`src/rtl/spi_flash_responder_pkg.sv`:
```
// Shared opcodes, frame lengths and state encoding for the SPI flash read-path responder.
package spi_flash_responder_pkg;

  localparam logic [7:0] OP_READ = 8'h03;
  localparam logic [7:0] OP_WAKE = 8'hAB;

  localparam int CMD_BITS  = 8;
  localparam int ADDR_BITS = 24;

  typedef enum logic [2:0] {
    IDLE,
    CMD,
    ADDR,
    DATA,
    IGNORE
  } state_e;

endpackage

```
`src/rtl/spi_flash_responder_edge_sync.sv`:
```
// Synchroniser and SCLK edge detector for SPI target inputs; edge pulses are one clk wide.
module spi_edge_sync #(
  parameter int SYNC_STAGES = 2
) (
  input  logic clk,
  input  logic reset_n,
  input  logic spi_cs,
  input  logic spi_sclk,
  input  logic spi_mosi,
  output logic cs_n,
  output logic mosi,
  output logic sclk_rise,
  output logic sclk_fall
);

  logic [SYNC_STAGES-1:0] cs_q;
  logic [SYNC_STAGES-1:0] sclk_q;
  logic [SYNC_STAGES-1:0] mosi_q;
  logic                   sclk_prev_q;

  // Chains reset to the bus idle levels: deselected, clock low.
  always_ff @(posedge clk or negedge reset_n) begin
    if (!reset_n) begin
      cs_q        <= '1;
      sclk_q      <= '0;
      mosi_q      <= '0;
      sclk_prev_q <= 1'b0;
    end else begin
      cs_q        <= {cs_q[SYNC_STAGES-2:0], spi_cs};
      sclk_q      <= {sclk_q[SYNC_STAGES-2:0], spi_sclk};
      mosi_q      <= {mosi_q[SYNC_STAGES-2:0], spi_mosi};
      sclk_prev_q <= sclk_q[SYNC_STAGES-1];
    end
  end

  assign cs_n      = cs_q[SYNC_STAGES-1];
  assign mosi      = mosi_q[SYNC_STAGES-1];
  assign sclk_rise = sclk_q[SYNC_STAGES-1] & ~sclk_prev_q;
  assign sclk_fall = ~sclk_q[SYNC_STAGES-1] & sclk_prev_q;

endmodule

```
`src/rtl/spi_flash_responder.sv`:
```
// SPI mode-0 target emulating a serial flash read path (READ 0x03) backed by a synchronous byte memory.
module spi_flash_responder
  import spi_flash_responder_pkg::*;
#(
  parameter int ADDR_W      = 16,
  parameter int SYNC_STAGES = 2
) (
  input  logic              clk,
  input  logic              reset_n,
  input  logic              spi_cs,
  input  logic              spi_sclk,
  input  logic              spi_mosi,
  output logic              spi_miso,
  output logic              spi_miso_oe,
  output logic              mem_rd,
  output logic [ADDR_W-1:0] mem_addr,
  input  logic [7:0]        mem_rdata,
  output logic              active
);

  localparam int SW = $clog2(SYNC_STAGES + 1) + 1;
  localparam logic [SW-1:0] SETTLED = SW'(SYNC_STAGES);

  logic cs_n_s, mosi_s, sclk_rise_s, sclk_fall_s;

  spi_edge_sync #(.SYNC_STAGES(SYNC_STAGES)) u_sync (
    .clk       (clk),
    .reset_n   (reset_n),
    .spi_cs    (spi_cs),
    .spi_sclk  (spi_sclk),
    .spi_mosi  (spi_mosi),
    .cs_n      (cs_n_s),
    .mosi      (mosi_s),
    .sclk_rise (sclk_rise_s),
    .sclk_fall (sclk_fall_s)
  );

  state_e            state_q;
  logic [22:0]       shift_q;
  logic [4:0]        bit_cnt_q;
  logic [2:0]        bit_idx_q;
  logic [7:0]        out_byte_q;
  logic              miso_q, oe_q, mem_rd_q, rd_dly_q, active_q, armed_q;
  logic [ADDR_W-1:0] mem_addr_q;
  logic [SW-1:0]     settle_q;

  always_ff @(posedge clk or negedge reset_n) begin
    if (!reset_n) begin
      state_q    <= IDLE;
      shift_q    <= '0;
      bit_cnt_q  <= '0;
      bit_idx_q  <= '0;
      out_byte_q <= '0;
      miso_q     <= 1'b0;
      oe_q       <= 1'b0;
      mem_rd_q   <= 1'b0;
      rd_dly_q   <= 1'b0;
      active_q   <= 1'b0;
      armed_q    <= 1'b0;
      mem_addr_q <= '0;
      settle_q   <= '0;
    end else begin
      mem_rd_q <= 1'b0;
      rd_dly_q <= mem_rd_q;
      if (settle_q != SETTLED) settle_q <= settle_q + 1'b1;
      // Read data lands the cycle after the strobe; dropped once deselected.
      if (rd_dly_q && state_q == DATA) out_byte_q <= mem_rdata;

      if (state_q != IDLE && cs_n_s) begin
        state_q  <= IDLE;
        active_q <= 1'b0;
        oe_q     <= 1'b0;
        miso_q   <= 1'b0;
      end else begin
        case (state_q)
          IDLE: begin
            // A CS already low when reset is released must go high before it counts.
            if (cs_n_s && settle_q == SETTLED) armed_q <= 1'b1;
            if (!cs_n_s && armed_q) begin
              state_q   <= CMD;
              bit_cnt_q <= '0;
              active_q  <= 1'b1;
            end
          end
          CMD: if (sclk_rise_s) begin
            shift_q   <= {shift_q[21:0], mosi_s};
            bit_cnt_q <= bit_cnt_q + 1'b1;
            if (bit_cnt_q == 5'(CMD_BITS - 1)) begin
              bit_cnt_q <= '0;
              case ({shift_q[6:0], mosi_s})
                OP_READ: state_q <= ADDR;
                OP_WAKE: state_q <= IGNORE;
                default: state_q <= IGNORE;
              endcase
            end
          end
          ADDR: if (sclk_rise_s) begin
            shift_q   <= {shift_q[21:0], mosi_s};
            bit_cnt_q <= bit_cnt_q + 1'b1;
            if (bit_cnt_q == 5'(ADDR_BITS - 1)) begin
              mem_addr_q <= ADDR_W'({shift_q, mosi_s});
              mem_rd_q   <= 1'b1;
              bit_idx_q  <= 3'd7;
              state_q    <= DATA;
            end
          end
          DATA: if (sclk_fall_s) begin
            oe_q      <= 1'b1;
            miso_q    <= out_byte_q[bit_idx_q];
            bit_idx_q <= bit_idx_q - 1'b1;
            // Last bit is out: prefetch the next byte well before its first fall.
            if (bit_idx_q == 3'd0) begin
              mem_addr_q <= mem_addr_q + 1'b1;
              mem_rd_q   <= 1'b1;
            end
          end
          IGNORE: begin
            oe_q   <= 1'b0;
            miso_q <= 1'b0;
          end
          default: state_q <= IDLE;
        endcase
      end
    end
  end

  assign spi_miso    = miso_q;
  assign spi_miso_oe = oe_q;
  assign mem_rd      = mem_rd_q;
  assign mem_addr    = mem_addr_q;
  assign active      = active_q;

endmodule

```
`config.mk`:
```
export PLATFORM = ihp-sg13g2
export DESIGN_NAME = spi_flash_responder
export DESIGN_NICKNAME = d
export VERILOG_FILES = /design/src/rtl/spi_flash_responder_pkg.sv /design/src/rtl/spi_flash_responder_edge_sync.sv /design/src/rtl/spi_flash_responder.sv
export SDC_FILE = /design/constraint.sdc
export NUM_CORES = 1
export LEC_CHECK = 0
export BUFFER_PORTS_ARGS = -buffer_cell sg13g2_buf_2
export CAP_MARGIN = 30
export CORE_ASPECT_RATIO = 1.5
export CORE_UTILIZATION = 45
export CTS_CLUSTER_SIZE = 7
export DETAILED_ROUTE_END_ITERATION = 12
export HOLD_SLACK_MARGIN = 0.08
export PLACE_DENSITY = 0.64
export SLEW_MARGIN = 30
export SYNTH_ARGS = -nofsm -noshare
export SYNTH_HDL_FRONTEND = slang
export SYNTH_SLANG_ARGS = --single-unit
```
`constraint.sdc`:
```
create_clock -name clk -period 2.7 [get_ports clk]
set_clock_uncertainty 0.1 [all_clocks]
set_input_delay 0.54 -clock clk [delete_from_list [all_inputs] [get_ports clk]]
set_output_delay 0.54 -clock clk [all_outputs]
set_load 0.01 [all_outputs]
```
# After elaboration in Yosys (flattened, before gate mapping)
# Index checks and enable logic that the tools add are counted.
# word_totals
out_inout_bits,20
word_cells,111
reg_bits,66
in_bits,13
# op_classes
magnitude_cmp,1
n_eq_ne,22
muxes,39
n_reduce_logical,23
n_addsub,4
bitwise,5
# ops
op,n
$mux 16,4
$pmux 16 s2,1
$mux 3,10
$mux 5,4
$add 16x1->16 const B,1
$ne 3x3->1 const B,5
$pmux 5 s3,1
$mux 1,13
$pmux 3 s4,1
$reduce_and 6->1,2
$ne 2x2->1 const B,5
$reduce_and 5->1,2
$eq 3x2->1 const B,3
$reduce_bool 3->1,3
$eq 8x2->1 const B,1
$logic_not 3->1,2
$ne 3x2->1 const B,2
$pmux 1 s2,3
$pmux 3 s2,1
$reduce_and 3->1,2
$reduce_bool 2->1,3
$add 5x1->5 const B,1
$eq 5x3->1 const B,1
$eq 5x5->1 const B,1
13 further kinds,22

# Longest topological paths before layout
# Gate-level depths: netlist of run 1.
# logic_depth
ltp_word,6
depth_mapped,8
mapped_depth_nobuf,5

# Modules after synthesis
# Synthesis of run 1 repeated with hierarchy kept, for this count alone.
# hier_totals
cells_unflattened,309
hier_area_um2,5754.8
# by_module_without_submodules
mod,n_inst,cells_per_inst,seq_area_each_um2,area_per_inst_um2
spi_flash_responder,1,298,2890.3,5382.9
spi_edge_sync,1,11,342.9,372.0

# Worst setup path after synthesis of run 1
# Ideal clock, no wire load.
# synth_timing
kind,reg2reg
from,"reg mem_addr_q[2], in the netlist mem_addr[2]"
to,"reg mem_addr_q[12], in the netlist mem_addr[12]"
setup_time_ns,0.117
path_buffers,0
t_arrival_ns,1.051
path_slack_ns,1.432
required_ns,2.483
period_less_slack_ns,1.268
stages_incl_launch_ff,6
path_cell_list,dfrbpq_1 > nand4_1 > nor4_2 > nand4_1 > o21ai_1 > a21o_1
# synth_between
elab_chain_len,4
# synth_lines
item,line_no,source
start: declaration,spi_flash_responder.sv:44,logic [ADDR_W-1:0] mem_addr_q;
start signal: assignment,spi_flash_responder.sv:101,"mem_addr_q <= ADDR_W'({shift_q, mosi_s});"
start signal: assignment,spi_flash_responder.sv:113,mem_addr_q <= mem_addr_q + 1'b1;
$add 16x1->16,spi_flash_responder.sv:113,
$mux 16,spi_flash_responder.sv:112,if (bit_idx_q == 3'd0) begin
$mux 16,spi_flash_responder.sv:107,DATA: if (sclk_fall_s) begin
$pmux 16 s2,spi_flash_responder.sv:75,case (state_q)
# Every way passes these cells. The select of a mux whose other input is x is not followed.
# A chain may end at the register's enable or synchronous reset.

# Worst setup path in the final report of run 1
# layout_timing
from,reg bit_cnt_q[0]
to,"reg mem_addr_q[2], in the netlist mem_addr[2]"
# layout_between
elab_chain_len,3
# layout_lines
item,line_no,source
start: declaration,spi_flash_responder.sv:40,logic [4:0] bit_cnt_q;
start signal: assignment,spi_flash_responder.sv:87,bit_cnt_q <= bit_cnt_q + 1'b1;
start signal: assignment,spi_flash_responder.sv:99,bit_cnt_q <= bit_cnt_q + 1'b1;
$eq 5x5->1,spi_flash_responder.sv:100,if (bit_cnt_q == 5'(ADDR_BITS - 1)) begin
$ne 2x2->1 (no source line),n/a,
$reduce_and 6->1 (no source line),n/a,
# Every way passes these cells.

==> results of run 1 <==
==> cell usage after synthesis <==
cell | count | share of area [%]
nor3_1 | 6 | 0.94
a21o_1 | 10 | 2.2
nor2b_1 | 4 | 0.63
nor2_2 | 1 | 0.19
nand4_1 | 9 | 1.7
o21ai_1 | 26 | 4.1
a22oi_1 | 11 | 2.1
nand3_1 | 10 | 1.6
dfrbpq_1 | 66 | 56
nand3b_1 | 4 | 0.88
a21oi_1 | 23 | 3.6
and2_1 | 12 | 1.9
buf_8 | 2 | 0.82
mux4_1 | 2 | 1.3
buf_1 | 4 | 0.50
nand2_1 | 16 | 2.0
nor3_2 | 1 | 0.28
or2_1 | 3 | 0.47
xnor2_1 | 5 | 1.3
nor2_1 | 16 | 2.0
nor4_2 | 2 | 0.75
xor2_1 | 2 | 0.50
buf_2 | 4 | 0.63
nand2b_1 | 10 | 1.6
inv_1 | 20 | 1.9
a221oi_1 | 3 | 0.75
nor4_1 | 2 | 0.38
and4_1 | 2 | 0.50
mux2_1 | 24 | 7.5
buf_4 | 2 | 0.50
or4_1 | 1 | 0.25
and3_1 | 2 | 0.44
==> per-layer routing <==
metal | global-route usage [%] | vias to the layer above | share of wire, %
Metal1 | - | 1280 | -
Metal2 | 15.72 | 1049 | 58
Metal3 | 9.002 | 34 | 41
Metal4 | 0 | 0 | 1.6
Metal5 | 0 | - | 0
==> power breakdown <==
part,total (mW),internal [mW],switching (mW)
clock network,0.742,0.461,0.280
registers,1.39,1.37,0.0235
logic,0.0864,0.0442,0.0422
==> critical path, delay by kind of cell (launching register included) <==
family | cells | cell delay [ns]
AND/OR/NAND/NOR | 4 | 0.58
buffers and inverters | 3 | 0.55
flip-flops | 1 | 0.21
AO/OA/AOI/OAI | 1 | 0.14
==> final timing paths <==
kind | start | end | slack [ns] | cells past startpoint
setup / recovery | bit_cnt_q[0] | mem_addr[2] | 1.00 | 8
hold / removal | u_sync.cs_q[0] | u_sync.cs_q[1] | 0.09 | 0
setup reg to reg | bit_cnt_q[0] | mem_addr[2] | 1.00 | 8
hold reg to reg | u_sync.cs_q[0] | u_sync.cs_q[1] | 0.09 | 0
max in group asynchronous | reset_n | shift_q[10] | 1.51 | 4
min in group asynchronous | reset_n | settle_q[0] | 0.33 | 1
==> registers in the layout (all words and copies together) (netlist names) <==
register and flops:
active 1, spi_miso_oe 1, armed_q 1, out_byte_q 8
bit_idx_q 3, rd_dly_q 1, shift_q 15, u_sync.cs_q 2
u_sync.mosi_q 2, bit_cnt_q 5, u_sync.sclk_prev_q 1, mem_rd 1
spi_miso 1, mem_addr 16, state_q 3, u_sync.sclk_q 2
settle_q 3
==> per-stage QoR <==
stage | hold slack [ns] | worst slack (ns) | util [%]
CTS | 0.09529 | 1.005 | 52.47
floorplan | 0.08358 | 1.432 | -
detailed placement | 0.08422 | 1.020 | 48.74
global route | 0.1032 | 0.8360 | 52.47
finish | 0.09373 | 1.002 | 52.47
global placement | 0.08478 | 1.078 | 48.74
==> layout make-up <==
| cell class | instances | area (um^2) |
|---|---|---|
| fillers | 703 | 5960 |
| flip-flops and latches | 66 | 3233 |
| multi-input cells | 207 | 2299 |
| repair buffers | 57 | 471.7 |
| clock buffers | 17 | 391.9 |
| inverters | 20 | 108.9 |
| clock inverters | 14 | 76.20 |
==> logic make-up (layout without fill, tap and decap cells) <==
family	count (synthesis)	in the layout	share of synthesized area (%)
AND/OR/NAND/NOR	101	101	16.44
AO/OA/AOI/OAI	73	73	12.70
flip-flops	66	66	55.92
buffers and inverters	32	108	4.330
multiplexers	26	26	8.849
XOR/XNOR	7	7	1.757
==> layout by cell type, fill, tap and decap left out, types with 11 or more instances in the layout <==
| cell type | Yosys | final |
|---|---|---|
| and2_1 | 12 | 12 |
| o21ai_1 | 26 | 26 |
| buf_2 | 4 | 32 |
| a22oi_1 | 11 | 11 |
| buf_1 | 4 | 25 |
| nor2_1 | 16 | 16 |
| nand2_1 | 16 | 16 |
| mux2_1 | 24 | 24 |
| inv_1 | 20 | 34 |
| a21oi_1 | 23 | 23 |
| dfrbpq_1 | 66 | 66 |
| buf_8 | 2 | 16 |
==> impl_metrics.py, run 1 <==
metrics = {
    "timing": {
        "post-route-period-util_pct": 62.87,
        "worst_slew_pin_slew_ns": 0.3551,
        "setup_viol": 0,
        "period_needed_ns": 1.698,
        "hold_violations": 0,
        "slew_violations": 0,
        "finalSetupTns_ns": 0,
        "max-slew-margin-rel_pct": 85.84,
        "fmax_mhz": 589.1,
        "rsz0062_at_grt": "no",
        "fanout_violations": 1,
    },
    "global_routing": {
        "grt_pass1_wl_um": 14830,
        "grt_pass1_vias": 2395,
        "grt-ovfl-total": 0,
        "grt_max_degree": 17,
        "grtUsageTotal_pct": 6.020,
        "antenna_found_initial": 0,
    },
    "yosys": {
        "ys_seq_elements": 66,
        "syn_avg_cell_area_um2": 18.96,
        "synthDistinctLibCells": 32,
        "synth_fp_nets": 318,
        "synth.cell_area_um2": 5782,
        "ys.warnings.count": 1,
        "yosysSeqAreaShare_pct": 55.92,
        "netlist_instances": 305,
    },
    "clock_tree": {
        "cts-root-buf": "buf_4",
        "cts.clk_slew.worst_paths_ns": 0.03,
        "htree_levels": 4,
        "numCtsBuffers": 17,
        "cts_resized": 0,
        "clock_path_buffers": 2,
        "cts_hold_buf": 0,
        "cts.sinks": 66,
        "postCtsSetupBuffers": 0,
        "clk_latency_ns": 0.33,
        "cts_tree": "built",
    },
    "route": {
        "dr_wl_metal3_um": 3675,
        "route.layer.metal2.wl_um": 5194,
        "wl_um": 9013,
        "wl_metal4_um": 143,
        "first_pass_iters": 5,
        "dr.first_iter.drc_count": 110,
        "num_vias": 2363,
        "ant_nets": 0,
        "drt-vias-per-instance": 6.202,
        "wire_per_inst_um": 23.66,
        "drc_errors": 0,
    },
    "critical_path": {
        "crit_type": "flip-flop to flip-flop",
        "cp-start-kind": "flip-flop",
        "max_stage_delay_ns": 0.21,
        "worstPathMaxFanout": 8,
        "end_kind": "flip-flop",
        "crit_arrival_ns": 1.80,
        "crit_chain": "nand3_1 > or4_1 > a221oi_1 > buf_1 > buf_1 > buf_1 > nand2b_1 > nand3_1",
        "worstPathRequired_ns": 2.81,
        "slowest_stage": "dfrbpq_1",
        "cp_common_cell": "buf_1",
    },
    "floorplan": {
        "pin_count": 33,
        "fp.dieArea_um2": 22170,
        "die_h_um": 173.8,
        "tap-cell-count": 0,
        "num_rows": 36,
        "initial_core_util_pct": 46.11,
        "core_area_um2": 12540,
        "fp.dieW_um": 127.6,
    },
    "placement": {
        "port-buffer-count": 32,
        "dp_hpwl_um": 6725,
        "post-place-cells": 350,
        "gp_congestion": 0.4789,
        "dpl_cell_area_um2": 6113,
    },
    "final_layout": {
        "fin_nets": 382,
        "area_delta_synth_final_pct": 13.81,
        "final_cells": 381,
        "design_area_um2": 6581,
        "num_antenna_cells": 0,
        "final_layout_size_suffix_gt1_share_pct": 13.91,
    },
    "flow_run": {
        "cap_viol_max_count": 0,
    },
    "power_and_ir_drop": {
        "power.density_nw_per_um2": 337.1,
        "ir_drop_mv": 2.325,
        "power_mw": 2.219,
        "leakagePower_nw": 407.6,
    },
    "worst_hold_path": {
        "hold_path.class": "flip-flop to flip-flop",
    },
    "outcome": {
        "status": "finished, violations left",
        "violations": "fanout limit",
    },
}
Note: power is estimated with default switching activity, not from simulation.
==> run 2, diff against run 1 <==
clock period = 1.65 ns   (was 2.7 ns; I/O delays follow)
==> run 2 against run 1 <==
Compared with the run above: the flow still finishes with violations (fanout limit); wire length increased by 4.7%; via count up 2.1%; clock power up 64%; worst hold slack hardly changed; largest power group unchanged; highest routed layer unchanged.
==> impl_metrics.py, run 2 (synthesized netlist as in run 1, its figures left out) <==
metrics = {
    "worst_hold_path": {
        "hp-start": "u_sync.sclk_q[0]",
        "hold_path.class": "flip-flop to flip-flop",
        "hold_depth": 0,
        "min_to": "u_sync.sclk_q[1]",
    },
    "clock_tree": {
        "cts.sinks": 66,
        "clk_latency_ns": 0.34,
        "cts-root-buf": "buf_4",
        "numCtsBuffers": 17,
        "cts_resized": 0,
        "postCtsSetupBuffers": 0,
        "clock_path_buffers": 2,
        "cts.clk_slew.worst_paths_ns": 0.03,
        "htree_levels": 4,
        "cts_tree": "built",
    },
    "timing": {
        "setup_viol": 0,
        "fmax_mhz": 686.7,
        "hold_violations": 0,
        "post-route-period-util_pct": 88.26,
        "max-slew-margin-rel_pct": 86.20,
        "rsz0062_at_grt": "no",
        "worst_slew_pin_slew_ns": 0.3461,
        "finalSetupTns_ns": 0,
        "slew_violations": 0,
        "period_needed_ns": 1.456,
        "fanout_violations": 1,
    },
    "final_layout": {
        "final_cell_mix": "dfrbpq_1, buf_2, inv_1",
        "final_common_cell": "dfrbpq_1",
        "final-seq-area_um2": 3233,
        "largest_reg_flops": 16,
        "multi_input_area_um2": 2299,
        "final_cells": 400,
        "final_layout_size_suffix_gt1_share_pct": 15.00,
        "fin_nets": 401,
        "num_antenna_cells": 0,
        "area_delta_synth_final_pct": 18.23,
        "fillCellCount": 685,
    },
    "critical_path": {
        "cp_common_cell": "a21oi_1",
        "worstPathRequired_ns": 1.76,
        "crit_type": "flip-flop to flip-flop",
        "critPathTopFamily": "buffers and inverters",
        "worstPathMaxFanout": 8,
        "max_stage_delay_ns": 0.20,
        "r2r-end": "mem_addr[3]",
        "r2r_slack_ns": 0.19,
        "r2r_cells": 8,
        "slowest_stage": "dfrbpq_1",
        "end_kind": "flip-flop",
        "r2r_start": "bit_cnt_q[2]",
        "cp-start-kind": "flip-flop",
        "crit_arrival_ns": 1.57,
        "critical_path_buf_inv_count": 3,
        "crit_chain": "nand3_1 > or4_1 > a221oi_1 > buf_2 > buf_4 > buf_1 > a21oi_1 > a21oi_1",
    },
    "route": {
        "drc_errors": 0,
        "dr.first_iter.drc_count": 170,
        "first_pass_iters": 4,
        "wl_um": 9440,
        "wire_per_inst_um": 23.60,
        "ant_nets": 0,
        "num_vias": 2412,
        "drt-vias-per-instance": 6.030,
    },
    "placement": {
        "port-buffer-count": 32,
        "post-place-cells": 358,
        "gp_congestion": 0.4738,
        "dp_hpwl_um": 6915,
    },
    "flow_run": {
        "cap_viol_max_count": 0,
    },
    "floorplan": {
        "fp.dieArea_um2": 22170,
        "fp.dieW_um": 127.6,
        "tap-cell-count": 0,
        "pin_count": 33,
        "num_rows": 36,
        "initial_core_util_pct": 46.11,
        "core_area_um2": 12540,
        "die_h_um": 173.8,
    },
    "outcome": {
        "status": "finished, violations left",
        "violations": "fanout limit",
    },
    "global_routing": {
        "grt_pass1_vias": 2486,
        "grt-ovfl-total": 0,
        "antenna_found_initial": 0,
        "grt_max_degree": 17,
        "grtUsageTotal_pct": 6.423,
        "grt_pass1_wl_um": 15660,
    },
    "power_and_ir_drop": {
        "ir_drop_mv": 3.528,
        "leakagePower_nw": 396.6,
        "power.density_nw_per_um2": 534.4,
    },
}
-- run 2: final cells by class --
cell class	count	area share, %
repair buffers	76	10.64
clock inverters	14	1.115
clock buffers	17	5.732
inverters	20	1.592
multi-input cells	207	33.63
flip-flops and latches	66	47.29
-- run 2: metrics by stage --
step	util (%)	hold WS, ns	power (mW)	instance area, um^2	worst slack, ns
global placement	49.35	0.08380	2.437	6189	0.2413
global route	54.51	0.09460	3.796	6837	0.05960
finish	54.51	0.09325	3.653	6837	0.1938
CTS	54.38	0.09288	3.679	6820	0.2065
detailed placement	49.35	0.08422	2.443	6189	0.2145
floorplan	-	0.08358	2.379	5782	0.3820
-- run 2: how the worst max path moves through the flow --
stage / from / end / slack [ns] / cells after the start
6_report: bit_cnt_q[2] / mem_addr[3] / 0.19 / 8
5_1_grt: mem_addr[0] / mem_addr[9] / 0.06 / 6
4_1_cts: bit_cnt_q[2] / mem_addr[0] / 0.21 / 8
3_5_place_dp: bit_cnt_q[2] / mem_addr[0] / 0.21 / 8
3_3_place_gp: bit_cnt_q[2] / mem_addr[0] / 0.24 / 8
2_1_floorplan: mem_addr[2] / mem_addr[12] / 0.38 / 5
-- run 2: where the power goes --
part / internal, mW / switching [mW] / total, mW
registers: 2.24 / 0.0396 / 2.28
logic: 0.0874 / 0.0728 / 0.160
clock network: 0.756 / 0.461 / 1.22
-- run 2: timing repair --
action	4_1_cts	5_1_grt
hold buffers	10	1
endpoints found under the hold margin	10	1
setup endpoints to repair	0	0
-- run 2: metal layers --
layer	GRT usage, %	up-vias	wire [um]
Metal2	17.57	1056	5702
Metal4	0	0	98
Metal1	-	1313	-
Metal3	8.969	43	3638
Metal5	0	-	0
==> run 3, diff against run 2 <==
ABC_AREA = 1   (was default)
CORE_ASPECT_RATIO = default   (was 1.5)
PLACE_DENSITY = 0.68   (was 0.64)
==> run 3 against run 2 <==
Compared with the run above: the run still ends with fanout limit unresolved; utilization increased by 3.2 points; critical path type unchanged; highest routed layer is now Metal5; final cell count increased by 17%; design area is 3.6% higher; critical endpoint is now mem_addr[12]; total power increased by 50%.
==> impl_metrics.py, run 3 <==
metrics = {
    "critical_path": {
        "worstPathRequired_ns": 1.77,
        "crit_type": "flip-flop to flip-flop",
        "slowest_stage": "dfrbpq_2",
        "worstPathMaxFanout": 4,
        "max_stage_delay_ns": 0.20,
        "crit_arrival_ns": 1.74,
        "cp_common_cell": "nor3_2",
        "end_kind": "flip-flop",
        "crit_chain": "nand2_2 > nor3_2 > nand4_1 > nor3_2 > nand3_1 > nor3_2 > buf_2 > buf_1 > o21ai_1 > a21oi_1 > nor2_1",
        "cp-start-kind": "flip-flop",
    },
    "final_layout": {
        "design_area_um2": 7080,
        "final-seq-area_um2": 3248,
        "num_antenna_cells": 0,
        "fillCellCount": 655,
        "final_cell_mix": "inv_1, dfrbpq_1, o21ai_1",
        "largest_reg_flops": 16,
        "area_delta_synth_final_pct": 24.47,
        "multi_input_area_um2": 2101,
        "final_cells": 467,
        "fin_nets": 468,
        "final_layout_size_suffix_gt1_share_pct": 20.13,
        "final_common_cell": "inv_1",
    },
    "timing": {
        "max-slew-margin-rel_pct": 88.95,
        "finalSetupTns_ns": 0,
        "worst_slew_pin_slew_ns": 0.2772,
        "hold_violations": 0,
        "slew_violations": 0,
        "rsz0062_at_grt": "yes",
        "fanout_violations": 1,
        "fmax_mhz": 618.9,
        "setup_ws_ns": 0.03428,
        "post-route-period-util_pct": 97.92,
        "setup_viol": 0,
        "period_needed_ns": 1.616,
    },
    "power_and_ir_drop": {
        "power.density_nw_per_um2": 774.1,
        "leakagePower_nw": 367.6,
        "ir_drop_mv": 7.298,
    },
    "yosys": {
        "synth_fp_nets": 362,
        "netlist_instances": 349,
        "synthDistinctLibCells": 28,
        "synth.top_cell.area_share_pct": 56.84,
        "yosys.area.top_type": "dfrbpq_1",
        "synth.cell_area_um2": 5688,
        "ys.warnings.count": 1,
        "synthFlopType": "dfrbpq_1",
        "yosysSeqAreaShare_pct": 56.84,
        "syn_avg_cell_area_um2": 16.30,
        "synth_commonest_cells": "dfrbpq_1, inv_1, o21ai_1",
        "ys_seq_elements": 66,
        "yosys-top-cells-area": "dfrbpq_1, o21ai_1, nand2_1",
        "synth_most_common_cell": "dfrbpq_1",
    },
    "clock_tree": {
        "numCtsBuffers": 17,
        "htree_levels": 4,
        "cts.clk_slew.worst_paths_ns": 0.03,
        "cts-root-buf": "buf_4",
        "clk_latency_ns": 0.34,
        "clock_path_buffers": 2,
        "cts_tree": "built",
        "cts.sinks": 66,
    },
    "placement": {
        "dp_slack_ns": -0.005832,
        "dpl_cell_area_um2": 6176,
        "post-place-cells": 406,
        "port-buffer-count": 32,
        "gp_congestion": 0.4879,
        "dp_hpwl_um": 7071,
    },
    "global_routing": {
        "grt-ovfl-total": 0,
        "antenna_found_initial": 0,
        "grt_pass1_wl_um": 15870,
        "grtUsageTotal_pct": 6.485,
        "grt_max_degree": 17,
        "grt_pass1_vias": 2637,
    },
    "route": {
        "wire_per_inst_um": 21.76,
        "ant_nets": 0,
        "first_pass_iters": 4,
        "drt-vias-per-instance": 5.797,
        "wl_um": 10160,
        "dr.first_iter.drc_count": 187,
        "num_vias": 2707,
        "drc_errors": 0,
    },
    "floorplan": {
        "die_h_um": 147.4,
        "fp.dieArea_um2": 21740,
        "pin_count": 33,
        "num_rows": 29,
        "tap-cell-count": 0,
        "initial_core_util_pct": 46.40,
        "core_area_um2": 12260,
        "fp.dieW_um": 147.4,
    },
    "outcome": {
        "violations": "fanout limit",
        "status": "finished, violations left",
    },
    "worst_hold_path": {
        "hold_path.class": "flip-flop to flip-flop",
    },
    "flow_run": {
        "cap_viol_max_count": 0,
    },
}
## run 3: cell count changes in the layout (fill, tap and decap cells not counted), moves of 8 or more
cell | before | now
nand2_2 | 0 | 10
a21o_1 | 10 | 0
and2_1 | 12 | 0
buf_1 | 26 | 45
inv_1 | 34 | 64
o21ai_1 | 26 | 50
mux2_1 | 24 | 9
dfrbpq_1 | 66 | 58
dfrbpq_2 | 0 | 8
nand2_1 | 16 | 40
## run 3: power breakdown
group / switching (mW) / total (mW) / internal (mW)
logic: 0.694 / 1.24 / 0.548
registers: 0.236 / 3.01 / 2.77
clock network: 0.472 / 1.23 / 0.756
total: 1.40 / 5.48 / 4.08
## run 3: what timing repair did
item	4_1_cts	5_1_grt
setup endpoints to repair	6	36
pin swaps	0	15
gates resized for setup	3	27
setup buffers	0	20
endpoints found under the hold margin	10	1
hold buffers	10	1
## run 3: logic make-up (layout without fill, tap and decap cells)
kind of cell | Yosys count | in the layout | share of synthesized area (%)
xor gates and xnor gates | 3 | 3 | 0.7656
and+or+nand+nor | 120 | 120 | 18.02
buffers and inverters | 65 | 183 | 7.496
DFF | 66 | 66 | 56.84
AOI/OAI and AO/OA | 86 | 86 | 14.00
muxes | 9 | 9 | 2.871
## run 3: worst paths after layout
check,startpoint,end,slack (ns),cells past startpoint
max,mem_addr[1],mem_addr[12],0.03,11
max in group asynchronous,reset_n,out_byte_q[7],0.89,3
min in group asynchronous,reset_n,mem_addr[14],0.16,1
min reg2reg,u_sync.sclk_q[0],u_sync.sclk_q[1],0.09,0
min,u_sync.sclk_q[0],u_sync.sclk_q[1],0.09,0
max reg2reg,mem_addr[1],mem_addr[12],0.03,11
## run 3: per-layer routing
metal   vias up  wire length [um]  global-route usage [%]
Metal1     1437                 -                       -
Metal2     1200              5486                   16.48
Metal3       64              4353                   10.19
Metal4        6               255                       0
Metal5        -                65                       0
## run 3: through the flow
step	total power, mW	util, %	hold slack [ns]
finish	5.480	57.75	0.09318
CTS	5.387	55.59	0.08718
floorplan	3.691	-	0.08358
detailed placement	4.128	50.38	0.08619
global route	5.779	57.75	0.09708
global placement	4.089	50.38	0.08552
## run 3: final cells by class
cell class                 count  area share (%)
timing repair buffer          96           12.97
multi-input combinational    218           29.68
inverter                      56           4.869
clock buffer                  17           5.536
clock inverter                14           1.076
sequential                    66           45.87
## run 3: critical path: cells and delay by family, from the launching register on
| kind | cells | cell delay, ns |
|---|---|---|
| simple gates | 7 | 0.85 |
| buf+inv | 2 | 0.22 |
| compound gates | 2 | 0.14 |
| flops | 1 | 0.20 |
